<file path="src/rtl/pe_traffic_gen.sv">
// rtl/pe_traffic_gen.sv - synthetic NoC processing element: credit-based packet injector and flit sink
//
// Purpose:
//   Attaches to one router port of the CONNECT network. Injects a configured
//   run of packets on one VC under credit flow control, sinks ejected flits,
//   returns one credit per received flit and keeps traffic counters.
//
// Ports:
//   CLK, RST                     clock, synchronous active-high reset
//   cfg_start                    one-cycle pulse, latches cfg_* and starts a run (IDLE/DONE only)
//   cfg_dest/cfg_vc              destination node and VC for every flit of the run
//   cfg_pkt_len/cfg_num_pkts     flits per packet (0 means 1) and packets per run
//   cfg_gap                      idle cycles between tail and next head
//   flit_out                     to network putFlit: {valid, tail, dest, vc, data}
//   credit_in                    from network getCredits: {valid, vc}
//   flit_in                      from network getFlit
//   credit_out                   to network putCredits: {valid, vc}
//   busy/done                    run in progress / run finished
//   tx_flits/rx_flits/rx_pkts    wrapping traffic counters
//   rx_err                       sticky: credit overflow or misrouted flit

module pe_traffic_gen #(
  parameter int NODE_ID   = 0,
  parameter int DEST_BITS = 4,
  parameter int VC_BITS   = 1,
  parameter int NUM_VCS   = 2,
  parameter int DATA_W    = 32,
  parameter int BUF_DEPTH = 4,
  parameter int FLIT_W    = 2 + DEST_BITS + VC_BITS + DATA_W
) (
  input  logic                 CLK,
  input  logic                 RST,
  input  logic                 cfg_start,
  input  logic [DEST_BITS-1:0] cfg_dest,
  input  logic [VC_BITS-1:0]   cfg_vc,
  input  logic [7:0]           cfg_pkt_len,
  input  logic [15:0]          cfg_num_pkts,
  input  logic [7:0]           cfg_gap,
  output logic [FLIT_W-1:0]    flit_out,
  input  logic [VC_BITS:0]     credit_in,
  input  logic [FLIT_W-1:0]    flit_in,
  output logic [VC_BITS:0]     credit_out,
  output logic                 busy,
  output logic                 done,
  output logic [31:0]          tx_flits,
  output logic [31:0]          rx_flits,
  output logic [15:0]          rx_pkts,
  output logic                 rx_err
);

  localparam int CW    = $clog2(BUF_DEPTH + 1);
  localparam int SEQ_W = DATA_W - 8;
  localparam logic [CW-1:0]        CREDIT_MAX = CW'(BUF_DEPTH);
  localparam logic [DEST_BITS-1:0] MY_DEST    = DEST_BITS'(NODE_ID);
  localparam logic [7:0]           MY_ID      = 8'(NODE_ID);

  typedef enum logic [1:0] {S_IDLE, S_SEND, S_GAP, S_DONE} state_t;

  state_t state, state_nxt;

  // Run configuration latched at start
  logic [DEST_BITS-1:0] run_dest;
  logic [VC_BITS-1:0]   run_vc;
  logic [7:0]           run_len;
  logic [15:0]          run_num;
  logic [7:0]           run_gap;

  logic [7:0]       flit_idx;   // index of the next flit to load within its packet
  logic [15:0]      pkt_idx;    // packets whose tail has already gone out
  logic [SEQ_W-1:0] seq;
  logic [7:0]       gap_cnt;
  logic [CW-1:0]    credit [NUM_VCS];

  // Values for the flit being loaded this cycle; a start loads the head
  // directly from the cfg_* inputs so it appears the cycle after the pulse.
  logic                 start_ok;
  logic [DEST_BITS-1:0] sel_dest;
  logic [VC_BITS-1:0]   sel_vc;
  logic [7:0]           sel_len;
  logic [7:0]           sel_flit_idx;
  logic [SEQ_W-1:0]     sel_seq;
  logic [CW-1:0]        cur_credit;
  logic                 load;
  logic                 load_tail;
  logic                 out_tail_seen;
  logic                 last_pkt;
  logic                 credit_ovf;

  logic                 ret_valid;
  logic [VC_BITS-1:0]   ret_vc;
  logic                 in_valid;
  logic                 in_tail;
  logic [DEST_BITS-1:0] in_dest;
  logic [VC_BITS-1:0]   in_vc;
  logic                 unused_in_data;

  assign start_ok     = cfg_start && (state == S_IDLE || state == S_DONE);
  assign sel_dest     = start_ok ? cfg_dest : run_dest;
  assign sel_vc       = start_ok ? cfg_vc : run_vc;
  assign sel_len      = start_ok ? ((cfg_pkt_len == 8'd0) ? 8'd1 : cfg_pkt_len) : run_len;
  assign sel_flit_idx = start_ok ? 8'd0 : flit_idx;
  assign sel_seq      = start_ok ? '0 : seq;
  assign load_tail    = (sel_flit_idx == sel_len - 8'd1);

  // The FSM reacts to the flit currently on flit_out, so a tail is seen
  // one cycle after it was loaded.
  assign out_tail_seen = flit_out[FLIT_W-1] && flit_out[FLIT_W-2];
  assign last_pkt      = (pkt_idx == run_num - 16'd1);

  assign ret_valid = credit_in[VC_BITS];
  assign ret_vc    = credit_in[VC_BITS-1:0];

  assign in_valid       = flit_in[FLIT_W-1];
  assign in_tail        = flit_in[FLIT_W-2];
  assign in_dest        = flit_in[FLIT_W-3 -: DEST_BITS];
  assign in_vc          = flit_in[DATA_W +: VC_BITS];
  assign unused_in_data = ^flit_in[DATA_W-1:0];

  assign busy = (state == S_SEND) || (state == S_GAP);
  assign done = (state == S_DONE);

  always_ff @(posedge CLK) begin
    if (RST) begin
      state <= S_IDLE;
    end else begin
      state <= state_nxt;
    end
  end

  always_comb begin
    state_nxt = state;
    case (state)
      S_IDLE, S_DONE: begin
        if (start_ok) begin
          state_nxt = (cfg_num_pkts == 16'd0) ? S_DONE : S_SEND;
        end
      end
      S_SEND: begin
        if (out_tail_seen) begin
          if (last_pkt) begin
            state_nxt = S_DONE;
          end else if (run_gap != 8'd0) begin
            state_nxt = S_GAP;
          end else begin
            state_nxt = S_SEND;
          end
        end
      end
      S_GAP: begin
        if (gap_cnt == 8'd1) begin
          state_nxt = S_SEND;
        end
      end
      default: state_nxt = S_IDLE;
    endcase
  end

  // Registered credit only: a return in this cycle cannot enable this load.
  always_comb begin
    cur_credit = '0;
    for (int v = 0; v < NUM_VCS; v++) begin
      if (sel_vc == VC_BITS'(v)) begin
        cur_credit = credit[v];
      end
    end
  end

  assign load = (state_nxt == S_SEND) && (cur_credit != '0);

  // A return on a VC that is already full and not sending this cycle.
  always_comb begin
    credit_ovf = 1'b0;
    for (int v = 0; v < NUM_VCS; v++) begin
      if (ret_valid && ret_vc == VC_BITS'(v) && credit[v] == CREDIT_MAX &&
          !(load && sel_vc == VC_BITS'(v))) begin
        credit_ovf = 1'b1;
      end
    end
  end

  always_ff @(posedge CLK) begin
    if (RST) begin
      run_dest   <= '0;
      run_vc     <= '0;
      run_len    <= 8'd1;
      run_num    <= 16'd0;
      run_gap    <= 8'd0;
      flit_idx   <= 8'd0;
      pkt_idx    <= 16'd0;
      seq        <= '0;
      gap_cnt    <= 8'd0;
      flit_out   <= '0;
      credit_out <= '0;
      tx_flits   <= 32'd0;
      rx_flits   <= 32'd0;
      rx_pkts    <= 16'd0;
      rx_err     <= 1'b0;
      for (int v = 0; v < NUM_VCS; v++) begin
        credit[v] <= CREDIT_MAX;
      end
    end else begin
      if (start_ok) begin
        run_dest <= cfg_dest;
        run_vc   <= cfg_vc;
        run_len  <= sel_len;
        run_num  <= cfg_num_pkts;
        run_gap  <= cfg_gap;
      end

      flit_out <= load ? {1'b1, load_tail, sel_dest, sel_vc, MY_ID, sel_seq} : '0;

      if (load) begin
        flit_idx <= load_tail ? 8'd0 : sel_flit_idx + 8'd1;
        seq      <= sel_seq + SEQ_W'(1);
        tx_flits <= tx_flits + 32'd1;
      end else if (start_ok) begin
        flit_idx <= 8'd0;
        seq      <= '0;
      end

      if (start_ok) begin
        pkt_idx <= 16'd0;
      end else if (state == S_SEND && out_tail_seen) begin
        pkt_idx <= pkt_idx + 16'd1;
      end

      if (state == S_SEND && state_nxt == S_GAP) begin
        gap_cnt <= run_gap;
      end else if (state == S_GAP) begin
        gap_cnt <= gap_cnt - 8'd1;
      end

      for (int v = 0; v < NUM_VCS; v++) begin
        if ((load && sel_vc == VC_BITS'(v)) && !(ret_valid && ret_vc == VC_BITS'(v))) begin
          credit[v] <= credit[v] - CW'(1);
        end else if (!(load && sel_vc == VC_BITS'(v)) && (ret_valid && ret_vc == VC_BITS'(v)) &&
                     credit[v] != CREDIT_MAX) begin
          credit[v] <= credit[v] + CW'(1);
        end
      end

      credit_out <= in_valid ? {1'b1, in_vc} : '0;
      if (in_valid) begin
        rx_flits <= rx_flits + 32'd1;
        if (in_tail) begin
          rx_pkts <= rx_pkts + 16'd1;
        end
      end

      if (credit_ovf || (in_valid && in_dest != MY_DEST)) begin
        rx_err <= 1'b1;
      end
    end
  end

endmodule
</file>
<file path="config.mk">
export PLATFORM = asap7
export DESIGN_NAME = pe_traffic_gen
export DESIGN_NICKNAME = d
export VERILOG_FILES = /design/src/rtl/pe_traffic_gen.sv
export SDC_FILE = /design/constraint.sdc
export NUM_CORES = 1
export LEC_CHECK = 0
export BUFFER_PORTS_ARGS = -buffer_cell BUFx4_ASAP7_75t_R
export CORE_MARGIN = 1.2
export CORE_UTILIZATION = 58
export CORNER = TC
export CTS_CLUSTER_SIZE = 14
export DETAILED_ROUTE_END_ITERATION = 16
export GPL_TIMING_DRIVEN = 0
export PLACE_DENSITY = 0.83
export SKIP_CTS_REPAIR_TIMING = 1
export SLEW_MARGIN = 10
export SYNTH_ARGS = -nofsm -noshare
export SYNTH_HDL_FRONTEND = slang
export SYNTH_SLANG_ARGS = --single-unit
</file>
<file path="constraint.sdc">
# times in ps, capacitances in fF
create_clock -name CLK -period 525 [get_ports CLK]
set_input_delay 105 -clock CLK [delete_from_list [all_inputs] [get_ports CLK]]
set_output_delay 105 -clock CLK [all_outputs]
set_load 3 [all_outputs]
</file>
<file path="asap7_excerpts/config.mk">
# From asap7/config.mk (excerpt)
# The design's config.mk overrides what is set with ?=.
export DONT_USE_CELLS          = *x1p*_ASAP7* *xp*_ASAP7*
export DONT_USE_CELLS          += SDF* ICG*
export MIN_ROUTING_LAYER       ?= M2
export MIN_CLK_ROUTING_LAYER   ?= M4
export MAX_ROUTING_LAYER       ?= M7
</file>
<file path="asap7_excerpts/tech.lef">
# From asap7/lef/asap7_tech_1x_201209.lef (excerpt)
LAYER M1
  TYPE ROUTING ;
  DIRECTION VERTICAL ;
  PITCH 0.036 ;
  WIDTH 0.018 ;
END M1
LAYER M2
  TYPE ROUTING ;
  DIRECTION HORIZONTAL ;
  WIDTH 0.018 ;
  PITCH 0.045 0.036 ;
END M2
LAYER M3
  TYPE ROUTING ;
  DIRECTION VERTICAL ;
  PITCH 0.036 ;
  WIDTH 0.018 ;
END M3
LAYER M4
  TYPE ROUTING ;
  DIRECTION HORIZONTAL ;
  PITCH 0.048 ;
  WIDTH 0.024 ;
END M4
LAYER M5
  TYPE ROUTING ;
  DIRECTION VERTICAL ;
  PITCH 0.048 ;
  WIDTH 0.024 ;
END M5
LAYER M6
  TYPE ROUTING ;
  DIRECTION HORIZONTAL ;
  PITCH 0.064 ;
  WIDTH 0.032 ;
END M6
LAYER M7
  TYPE ROUTING ;
  DIRECTION VERTICAL ;
  PITCH 0.064 ;
  WIDTH 0.032 ;
  TYPE ROUTING ;
  DIRECTION VERTICAL ;
END M7
# From asap7/lef/asap7sc7p5t_28_R_1x_220121a.lef (excerpt)
SITE asap7sc7p5t
  CLASS CORE ;
  SIZE 0.054 BY 0.270 ;
END asap7sc7p5t
</file>
<file path="asap7_excerpts/setRC.tcl">
# From asap7/setRC.tcl (excerpt)
# Resistance in kohm and capacitance in fF, per um of wire. Final timing uses extracted values instead.
set_layer_rc -layer M2 -resistance 4.62311E-02 -capacitance 1.84542E-01
set_layer_rc -layer M3 -resistance 3.63251E-02 -capacitance 1.53955E-01
set_layer_rc -layer M4 -resistance 2.03083E-02 -capacitance 1.89434E-01
set_layer_rc -layer M5 -resistance 1.93005E-02 -capacitance 1.71593E-01
set_layer_rc -layer M6 -resistance 1.18619E-02 -capacitance 1.76146E-01
set_layer_rc -layer M7 -resistance 1.25311E-02 -capacitance 1.47030E-01
set_wire_rc -signal -resistance 3.23151E-02 -capacitance 1.73323E-01
set_wire_rc -clock -resistance 5.13971E-02 -capacitance 1.44549E-01
</file>
<file path="asap7_excerpts/cells.lib">
/* An excerpt, not the whole library; the values are those that the flow read. Cells: for some kinds
   of gate, the type with the most total area after synthesis of run 1. Some cells of the worst
   setup path after layout of run 1 are included. Delay tables are given for some arcs of that path,
   cut to the rows and columns near its slews and loads. Where several tables fit an arc's edges,
   the slowest sets its delay; tables that set no delay on this path are left out. Further tables
   are examples, with their first few index points only. All files have the units and conditions of
   the first. Other cells, attributes and tables are omitted. */
/* asap7/lib/NLDM/asap7sc7p5t_INVBUF_RVT_TT_nldm_220122.lib.gz */
library (asap7sc7p5t_INVBUF_RVT_TT_nldm_211120) {
  delay_model : table_lookup;
  capacitive_load_unit (1,ff);
  leakage_power_unit : "1pW";
  time_unit : "1ps";
  voltage_unit : "1V";
  nom_temperature : 25;
  nom_voltage : 0.7;
  operating_conditions (PVT_0P7V_25C) {
    process : 1;
    temperature : 25;
    voltage : 0.7;
  }
  cell (INVx1_ASAP7_75t_R) {
    area : 0.04374;
    leakage_power () {
      value : 51.1588;
    }
    pin (Y) {
      direction : output;
      function : "!A";
    }
    pin (A) {
      direction : input;
      capacitance : 0.619928;
      rise_capacitance : 0.619928;
      fall_capacitance : 0.619647;
    }
  }
}
/* asap7/lib/NLDM/asap7sc7p5t_OA_RVT_TT_nldm_211120.lib.gz */
library (asap7sc7p5t_OA_RVT_TT_nldm_211120) {
  lu_table_template (delay_template_7x7_x1) {
    variable_1 : input_net_transition;
    variable_2 : total_output_net_capacitance;
  }
  cell (OA21x2_ASAP7_75t_R) {
    area : 0.10206;
    pin (Y) {
      direction : output;
      function : "(A1 * B) + (A2 * B)";
      timing () {
        related_pin : "A1";
        timing_sense : positive_unate;
        timing_type : combinational;
        cell_rise (delay_template_7x7_x1) {
          index_1 ("20, 40");
          index_2 ("1.44, 2.88");
          values ( \
            "25.8528, 29.4723", \
            "31.4207, 35.1185" \
          );
        }
      }
    }
    pin (A1) {
      direction : input;
      capacitance : 0.554684;
      rise_capacitance : 0.547145;
      fall_capacitance : 0.554684;
    }
    pin (A2) {
      direction : input;
      capacitance : 0.584891;
      rise_capacitance : 0.583924;
      fall_capacitance : 0.584891;
    }
    pin (B) {
      direction : input;
      capacitance : 0.572654;
      rise_capacitance : 0.572654;
      fall_capacitance : 0.565111;
    }
  }
}
/* asap7/lib/NLDM/asap7sc7p5t_SEQ_RVT_TT_nldm_220123.lib */
library (asap7sc7p5t_SEQ_RVT_TT_nldm_220123) {
  power_lut_template (passive_power_template_7x1) {
    variable_1 : input_transition_time;
  }
  cell (DFFHQNx1_ASAP7_75t_R) {
    area : 0.2916;
    leakage_power () {
      value : 229.737;
    }
    pin (QN) {
      direction : output;
      function : "IQN";
    }
    pin (CLK) {
      direction : input;
      capacitance : 0.474736;
      rise_capacitance : 0.474467;
      fall_capacitance : 0.474736;
      internal_power () {
        when : "(!D * !QN)";
        fall_power (passive_power_template_7x1) {
          index_1 ("5, 10");
          values ( \
            "0.573837, 0.570405" \
          );
        }
      }
    }
    pin (D) {
      direction : input;
      capacitance : 0.558822;
      rise_capacitance : 0.558822;
      fall_capacitance : 0.555706;
    }
    ff (IQN,IQNN) {
      clocked_on : "CLK";
      next_state : "!D";
    }
  }
}
/* asap7/lib/NLDM/asap7sc7p5t_SIMPLE_RVT_TT_nldm_211120.lib.gz */
library (asap7sc7p5t_SIMPLE_RVT_TT_nldm_211120) {
  lu_table_template (delay_template_7x7_x1) {
    variable_1 : input_net_transition;
    variable_2 : total_output_net_capacitance;
  }
  power_lut_template (power_template_7x7_x1) {
    variable_1 : input_transition_time;
    variable_2 : total_output_net_capacitance;
  }
  cell (AND3x1_ASAP7_75t_R) {
    area : 0.08748;
    leakage_power () {
      value : 100.76;
    }
    pin (Y) {
      direction : output;
      function : "(A * B * C)";
      internal_power () {
        related_pin : "C";
        rise_power (power_template_7x7_x1) {
          index_1 ("5, 10, 20");
          index_2 ("0.72, 1.44");
          values ( \
            "0.0961498, 0.100344", \
            "0.092988, 0.09699", \
            "0.0883267, 0.0919577" \
          );
        }
      }
    }
    pin (A) {
      direction : input;
      capacitance : 0.589755;
      rise_capacitance : 0.589102;
      fall_capacitance : 0.589755;
    }
    pin (B) {
      direction : input;
      capacitance : 0.553015;
      rise_capacitance : 0.553015;
      fall_capacitance : 0.541101;
    }
    pin (C) {
      direction : input;
      capacitance : 0.55229;
      rise_capacitance : 0.55229;
      fall_capacitance : 0.539277;
    }
  }
  cell (AND5x2_ASAP7_75t_R) {
    area : 0.2916;
    pin (Y) {
      direction : output;
      function : "(A * B * C * D * E)";
      timing () {
        related_pin : "C";
        timing_sense : positive_unate;
        timing_type : combinational;
        cell_rise (delay_template_7x7_x1) {
          index_1 ("20, 40, 80, 160");
          index_2 ("5.76, 11.52");
          values ( \
            "51.1995, 64.3256", \
            "55.0268, 68.1517", \
            "61.122, 74.5395", \
            "69.8202, 83.3575" \
          );
        }
      }
    }
    pin (A) {
      direction : input;
      capacitance : 0.997415;
      rise_capacitance : 0.99156;
      fall_capacitance : 0.997415;
    }
    pin (B) {
      direction : input;
      capacitance : 0.948971;
      rise_capacitance : 0.948971;
      fall_capacitance : 0.914831;
    }
    pin (C) {
      direction : input;
      capacitance : 0.977818;
      rise_capacitance : 0.977818;
      fall_capacitance : 0.94302;
    }
    pin (D) {
      direction : input;
      capacitance : 0.947618;
      rise_capacitance : 0.947618;
      fall_capacitance : 0.90668;
    }
    pin (E) {
      direction : input;
      capacitance : 0.934934;
      rise_capacitance : 0.934934;
      fall_capacitance : 0.895598;
    }
  }
  cell (NAND2x1_ASAP7_75t_R) {
    area : 0.08748;
    leakage_power () {
      value : 91.2355;
    }
    pin (Y) {
      direction : output;
      function : "(!A) + (!B)";
    }
    pin (A) {
      direction : input;
      capacitance : 0.990183;
      rise_capacitance : 0.990183;
      fall_capacitance : 0.953971;
    }
    pin (B) {
      direction : input;
      capacitance : 0.990331;
      rise_capacitance : 0.988843;
      fall_capacitance : 0.990331;
    }
  }
  cell (OR5x1_ASAP7_75t_R) {
    area : 0.11664;
    pin (Y) {
      direction : output;
      function : "(A) + (B) + (C) + (D) + (E)";
      timing () {
        related_pin : "D";
        timing_sense : positive_unate;
        timing_type : combinational;
        cell_fall (delay_template_7x7_x1) {
          index_1 ("10, 20, 40");
          index_2 ("0.72, 1.44");
          values ( \
            "45.8259, 50.3696", \
            "47.8468, 52.3726", \
            "51.3961, 55.9351" \
          );
        }
      }
    }
    pin (A) {
      direction : input;
      capacitance : 0.516661;
      rise_capacitance : 0.516661;
      fall_capacitance : 0.515297;
    }
    pin (B) {
      direction : input;
      capacitance : 0.469667;
      rise_capacitance : 0.458156;
      fall_capacitance : 0.469667;
    }
    pin (C) {
      direction : input;
      capacitance : 0.468006;
      rise_capacitance : 0.456165;
      fall_capacitance : 0.468006;
    }
    pin (D) {
      direction : input;
      capacitance : 0.468636;
      rise_capacitance : 0.457041;
      fall_capacitance : 0.468636;
    }
    pin (E) {
      direction : input;
      capacitance : 0.505944;
      rise_capacitance : 0.493509;
      fall_capacitance : 0.505944;
    }
  }
  cell (XNOR2x2_ASAP7_75t_R) {
    area : 0.16038;
    pin (Y) {
      direction : output;
      function : "(A * B) + (!A * !B)";
      timing () {
        related_pin : "A";
        timing_sense : negative_unate;
        timing_type : combinational;
        when : "!B";
        cell_fall (delay_template_7x7_x1) {
          index_1 ("20, 40, 80, 160");
          index_2 ("1.44, 2.88");
          values ( \
            "38.5392, 42.1549", \
            "43.2003, 46.8208", \
            "49.7252, 53.332", \
            "58.8622, 62.4794" \
          );
        }
      }
    }
    pin (A) {
      direction : input;
      capacitance : 0.972655;
      rise_capacitance : 0.968393;
      fall_capacitance : 0.972655;
    }
    pin (B) {
      direction : input;
      capacitance : 0.940348;
      rise_capacitance : 0.940348;
      fall_capacitance : 0.83577;
    }
  }
}
</file>
-- Use of the excerpt's cells after synthesis of run 1
- instances and area (cell type ; count ; area (um2)):
    DFFHQNx1 ; 215 ; 62.694
    AND3x1 ; 106 ; 9.273
    NAND2x1 ; 96 ; 8.398
    INVx1 ; 178 ; 7.786
    XNOR2x2 ; 44 ; 7.057
    OR5x1 ; 30 ; 3.499
    OA21x2 ; 32 ; 3.266
    AND5x2 ; 2 ; 0.583
    other types (31) ; 599 ; 60.405
    total ; 1302 ; 162.961

-- Slew, load and delay along the final worst setup path of run 1
Extracted parasitics: loads include the wires, and delays are computed at the effective capacitance, not at the whole load.
- path type: register -> register
- clock arrival at the launching flip-flop: 96.3 ps
- arc by arc (cell type ; timing arc ; edges ; input wire delay (ps) ; slew at the input (ps) ; fanout ; output load (fF) ; arc delay (ps) ; output arrival (ps)):
    DFFHQNx1 ; CLK to QN ; rise to rise ; 0.0 ; 15.0 ; 5 ; 5.04 ; 72.7 ; 169.0
    AND5x2 ; C to Y ; rise to rise ; 0.5 ; 57.1 ; 10 ; 9.18 ; 64.2 ; 233.7
    XNOR2x2 ; A to Y ; rise to fall ; 2.7 ; 54.3 ; 2 ; 1.10 ; 44.7 ; 281.0
    OR5x1 ; D to Y ; fall to fall ; 0.1 ; 11.0 ; 1 ; 1.29 ; 49.6 ; 330.7
    NOR3x1 ; C to Y ; fall to rise ; 0.1 ; 20.4 ; 1 ; 1.14 ; 17.6 ; 348.4
    AND5x2 ; D to Y ; rise to rise ; 0.1 ; 19.0 ; 4 ; 4.58 ; 49.5 ; 397.9
    OA21x2 ; A1 to Y ; rise to rise ; 0.9 ; 30.9 ; 2 ; 2.20 ; 30.7 ; 429.5
    BUFx6f ; A to Y ; rise to rise ; 0.4 ; 16.0 ; 10 ; 9.30 ; 22.7 ; 452.6
    BUFx2 ; A to Y ; rise to rise ; 1.5 ; 19.7 ; 10 ; 8.17 ; 35.9 ; 490.0
    OR3x1 ; C to Y ; rise to rise ; 0.7 ; 41.0 ; 1 ; 1.17 ; 25.7 ; 516.4
    XNOR2x2 ; B to Y ; rise to fall ; 0.1 ; 14.3 ; 1 ; 1.46 ; 36.7 ; 553.2
    NOR3x1 ; C to Y ; fall to rise ; 0.1 ; 12.4 ; 1 ; 0.60 ; 13.5 ; 566.9
- data arrival time: 567.0 ps
- required time: 606.3 ps
- setup slack: 39.3 ps

==> impl_metrics.env, run 1 <==
export IMPL_synthTopCellsByCount="DFFHQNx1, INVx1, AND3x1"
export IMPL_stdcell_area_um2=190
export IMPL_hold_violations=0
export IMPL_synth_most_common_cell="DFFHQNx1"
export IMPL_max_cap_viol_count=0
export IMPL_max_slew_margin_pct=70.2
export IMPL_holdCritPathClass="primary input to flip-flop"
export IMPL_row_count=61
export IMPL_core_area_um2=275
export IMPL_path_clk_slew_ps=15
export IMPL_synth_ff_type="DFFHQNx1"
export IMPL_drc=0
export IMPL_hold_start="flit_in[32]"
export IMPL_synthTopCellsByArea="DFFHQNx1, AND3x1, NAND2x1"
export IMPL_ys_types=39
export IMPL_slew_viol_final=0
export IMPL_finClkSkew_ps=8.05
export IMPL_synth_seq_cells=215
export IMPL_netlist_area_um2=163
export IMPL_cellPowerDensity_nw_per_um2=5870
export IMPL_fin_tns_setup_ps=0
export IMPL_die_h_um=19.2
export IMPL_worstPathRequired_ps=606
export IMPL_whs_endpoint="credit_out[0]"
export IMPL_vias=12100
export IMPL_wl_per_cell_um=2.16
export IMPL_cts_htree_levels=1
export IMPL_synth_cells=1302
export IMPL_wl_um=3540
export IMPL_path_max_fanout=10
export IMPL_rr_startpoint="run_num[2]"
export IMPL_r2r_end="flit_idx[1]"
export IMPL_placedCellCount=1595
export IMPL_fmax_mhz=2060
export IMPL_outcome="completed"
export IMPL_holdPathStages=2
export IMPL_leakage_nw=185
export IMPL_multiInputGateArea_um2=86.9
export IMPL_wl_m3_um=1710
export IMPL_dieArea_um2=367
export IMPL_place_congestion=0.547
export IMPL_n_antenna_cell=0
export IMPL_min_period_ps=486
export IMPL_grt_max_degree=13
export IMPL_wl_m2_um=1300
export IMPL_crit_path_start_kind="flip-flop"
export IMPL_grt_pass1_wl_um=5540
export IMPL_critical_path_class="flip-flop to flip-flop"
export IMPL_initial_core_util_pct=59.3
export IMPL_rsz0062_at_grt="false"
export IMPL_antenna_left=0
export IMPL_viasPerCell=7.41
export IMPL_ir_worst_vdd_uv=4400
export IMPL_rrSetupSlack_ps=39
export IMPL_clk_latency_ps=99
export IMPL_reg2reg_depth=11
export IMPL_cts_buffers=26
export IMPL_ys_seq_area_share_pct=38.5
export IMPL_dp_hpwl_um=2660
export IMPL_final_layout_size_suffix_gt1_share_pct=35.0
export IMPL_synth_top_area_cell="DFFHQNx1"
export IMPL_async_flop_share_pct=0
export IMPL_grt_ovfl_total=0
export IMPL_instances_no_fill=1635
export IMPL_setup_viol=0
export IMPL_die_w_um=19.2
export IMPL_worst_pin_slew_ps=95.2
export IMPL_clock_tree_root_cell="BUFx4"
export IMPL_first_pass_iters=5
export IMPL_fin_nets=1582
export IMPL_arrival_ps=567
export IMPL_grt_pass1_vias=11500
export IMPL_power_total_mw=1.11
export IMPL_ios=205
export IMPL_placed_area_um2=184
export IMPL_regArea_um2=62.7
export IMPL_post_route_util_pct=69.1
export IMPL_cts_buffer_depth=3
export IMPL_area_growth_pct=16.5
export IMPL_nFillCells=1414
export IMPL_grt_usage_pct=11.4
export IMPL_cts_tree="done"
export IMPL_initialDrtViolationCount=201
export IMPL_portBuffers=164
export IMPL_cts_sinks=215
export IMPL_wl_m4_um=393
export IMPL_avgSynthCellArea_um2=0.125
export IMPL_crit_path_end_kind="flip-flop"
export IMPL_netlist_area_leader_share_pct=38.5
export IMPL_yosysWarnings=1
export IMPL_layout_worst_path_cycle_share_pct=92.5
==> power by group <==
part / switching (mW) / internal (mW) / leakage (nW)
Clock: 0.169 / 0.227 / 8.51
Sequential: 0.0164 / 0.510 / 47.4
Combinational: 0.102 / 0.0900 / 129
Total: 0.287 / 0.827 / 185
==> worst max path at each step <==
stage | start | to | slack (ps) | depth (start not counted)
floorplan | pkt_idx[1] | pkt_idx[15] | 78 | 9
global placement | cfg_start | flit_out[12] | 17 | 11
detailed placement | cfg_start | flit_out[12] | 15 | 11
CTS | run_num[2] | flit_idx[1] | 42 | 11
global route | run_num[2] | flit_idx[1] | 30 | 11
finish | run_num[2] | flit_idx[1] | 39 | 11
==> sequential cells by signal, summed over array words and instances, names as in the netlist, 8 cells and up <==
register	flops
run_gap	8
pkt_idx	16
rx_flits	32
rx_pkts	16
seq	24
gap_cnt	8
run_num	16
run_len	8
flit_idx	8
tx_flits	32
flit_out	31
==> per-layer routing <==
| metal | global-route usage, % | share of wire [%] |
|---|---|---|
| M5 | 2.70 | 3.8 |
| M6 | 0 | 0 |
| M2 | 25.9 | 37 |
| M3 | 23.3 | 48 |
| M4 | 3.34 | 11 |
| M7 | 0 | 0 |
==> critical path: stages, from the launching register on <==
cell and delay (ps):
DFFHQNx1 73, AND5x2 64, XNOR2x2 45, OR5x1 50
NOR3x1 18, AND5x2 49, OA21x2 31, BUFx6f 23
BUFx2 36, OR3x1 26, XNOR2x2 37, NOR3x1 14
==> cell type report <==
class	count	share of cell area (%)
inverter	178	4.10
timing repair buffer	164	8.81
tap	122	1.87
sequential	215	33.0
clock buffer	40	3.34
tie	8	0.184
buffer	72	2.89
multi-input combinational	836	45.8
==> placed cells by master (no fill, tap or decap), types with 5 or more instances in the layout <==
cell	n
TIELOx1	8
BUFx4	167
NAND2x1	96
AND5x1	9
XNOR2x2	44
OA31x2	5
OR3x1	80
NOR3x1	8
INVx1	178
OA21x2	32
OAI21x1	40
XOR2x2	16
DFFHQNx1	215
BUFx4f	7
BUFx2	69
OR4x1	48
OR2x2	46
BUFx8	24
OR5x1	30
OA211x2	44
AND2x2	55
AOI21x1	20
AO21x1	52
AOI211x1	5
AND3x1	106
AND4x1	22
NOR2x1	56
==> cells by family after synthesis <==
group                  Yosys count  share of synthesized area (%)
AO/OA/AOI/OAI                  212                           15.0
XOR/XNOR                        61                           6.01
buffers and inverters          250                           8.15
flip-flops                     215                           38.5
other                            1                         0.0268
AND/OR/NAND/NOR                563                           32.3
==> stage by stage <==
stage	hold slack [ps]	setup WS, ps
2_1_floorplan	58.4	77.6
5_1_grt	27.2	30.1
4_1_cts	28.9	41.8
3_5_place_dp	62.0	15.0
3_3_place_gp	61.9	16.9
6_report	32.7	39.3
Note: power is estimated with default switching activity, not from simulation.
==> run 2, diff against run 1 <==
- CTS_BUF_LIST: default -> BUFx8_ASAP7_75t_R BUFx16f_ASAP7_75t_R
- CTS_CLUSTER_SIZE: 14 -> default
==> impl_metrics.env, run 2 (synthesis results as in run 1) <==
export IMPL_outcome="completed"
export IMPL_cts_buffer_depth=3
export IMPL_max_slew_margin_pct=70.6
export IMPL_final_layout_size_suffix_gt1_share_pct=34.7
export IMPL_antenna_left=0
export IMPL_die_h_um=19.2
export IMPL_cts_tree="done"
export IMPL_path_max_fanout=10
export IMPL_dp_hpwl_um=2660
export IMPL_top_regs="rx_flits: 32 flops, tx_flits: 32 flops, flit_out: 31 flops"
export IMPL_wl_per_cell_um=2.15
export IMPL_viasPerCell=7.40
export IMPL_slew_viol_final=0
export IMPL_rrSetupSlack_ps=38
export IMPL_ios=205
export IMPL_layout_common_cells="DFFHQNx1, INVx1, BUFx4"
export IMPL_initial_core_util_pct=59.3
export IMPL_wl_m4_um=392
export IMPL_final_common_cell="DFFHQNx1"
export IMPL_rr_startpoint="run_num[2]"
export IMPL_grt_max_degree=13
export IMPL_vias=12200
export IMPL_cts_buffers=26
export IMPL_r2r_end="flit_idx[1]"
export IMPL_fmax_mhz=2050
export IMPL_grt_pass1_wl_um=5530
export IMPL_core_area_um2=275
export IMPL_arrival_ps=554
export IMPL_fin_tns_setup_ps=0
export IMPL_place_congestion=0.547
export IMPL_holdPathStages=2
export IMPL_crit_path_end_kind="flip-flop"
export IMPL_initialDrtViolationCount=195
export IMPL_first_pass_iters=4
export IMPL_dieArea_um2=367
export IMPL_crit_path_start_kind="flip-flop"
export IMPL_reg2reg_depth=11
export IMPL_fin_nets=1582
export IMPL_cts_sinks=215
export IMPL_cellPowerDensity_nw_per_um2=5930
export IMPL_grt_usage_pct=11.3
export IMPL_grt_ovfl_total=0
export IMPL_grt_pass1_vias=11600
export IMPL_crit_start="run_num[2]"
export IMPL_area_growth_pct=16.9
export IMPL_leakage_nw=186
export IMPL_path_clk_slew_ps=16
export IMPL_worstPathRequired_ps=592
export IMPL_worst_slack_ps=37.5
export IMPL_critical_path_class="flip-flop to flip-flop"
export IMPL_hold_start="flit_in[32]"
export IMPL_wl_m3_um=1700
export IMPL_layout_worst_path_cycle_share_pct=92.8
export IMPL_n_antenna_cell=0
export IMPL_rsz0062_at_grt="false"
export IMPL_setup_viol=0
export IMPL_cts_htree_levels=1
export IMPL_cp_endpoint="flit_idx[1]"
export IMPL_crit_chain="AND5x2, XNOR2x2, OR5x1, NOR3x1, AND5x2, OA21x2, BUFx6f, BUFx2, OR3x1, XNOR2x2, NOR3x1"
export IMPL_holdCritPathClass="primary input to flip-flop"
export IMPL_slowest_stage="DFFHQNx1"
export IMPL_drc=0
export IMPL_clock_tree_root_cell="BUFx8"
export IMPL_ir_worst_vdd_uv=3370
export IMPL_power_total_mw=1.13
export IMPL_portBuffers=164
export IMPL_clk_latency_ps=82
export IMPL_die_w_um=19.2
export IMPL_wl_m2_um=1310
export IMPL_finClkSkew_ps=4.95
export IMPL_whs_ps=47.8
export IMPL_post_place_ws_ps=15.0
export IMPL_min_period_ps=487
export IMPL_max_cap_viol_count=0
export IMPL_row_count=61
export IMPL_worst_pin_slew_ps=93.9
export IMPL_hold_violations=0
export IMPL_wl_um=3530
export IMPL_max_stage_delay_ps=73
-- run 2: cell types whose count changed in the layout (fill, tap and decap cells not counted) --
cell and delta:
BUFx10 -2, BUFx16f +1, BUFx2 -4, BUFx24 -1, BUFx4 -3, BUFx4f -6, BUFx8 +10, INVx1 +10
INVx2 +3
-- run 2: worst min path at each step --
stage | end | slack, ps
finish | credit_out[0] | 48
global route | credit_out[0] | 44
CTS | credit_out[0] | 45
detailed placement | tx_flits[17] | 62
global placement | run_len[7] | 62
floorplan | flit_out[3] | 58
-- run 2: area by class of cell --
cell class	count	area (µm²)
tie cells	8	0.350
fillers	1429	84.4
repair buffers	164	16.7
clock buffers	35	6.27
inverters	178	7.79
clock inverters	13	0.612
well taps	122	3.56
plain buffers	72	5.50
flip-flops and latches	215	62.7
multi-input cells	836	86.9
-- run 2: worst max-delay path, delay by kind of cell (launching register included) --
kind | cells | cell delay [ps]
XOR/XNOR | 2 | 81
AND/OR/NAND/NOR | 6 | 221
flip-flops | 1 | 73
buffers and inverters | 2 | 59
AO/OA/AOI/OAI | 1 | 31
-- run 2: per-layer routing --
| metal | global-route usage (%) | share of wire [%] |
|---|---|---|
| M7 | 0 | 0 |
| M4 | 3.33 | 11 |
| M6 | 0 | 0 |
| M2 | 26.0 | 37 |
| M5 | 2.51 | 3.5 |
| M3 | 23.3 | 48 |
-- run 2: per-stage QoR --
stage,utilization (%),std cells,area (µm²)
CTS,69.3,1643,190
global placement,66.8,1595,184
global route,69.3,1643,190
detailed placement,66.8,1595,184
finish,69.3,1643,190
floorplan,-,1309,163
-- run 2: power breakdown --
part           switching, mW  leakage [nW]  total, mW  internal, mW
Sequential            0.0164          47.4      0.527         0.510
Clock                  0.176          9.04      0.411         0.235
Combinational          0.102           129      0.192        0.0900
Total                  0.294           186       1.13         0.836
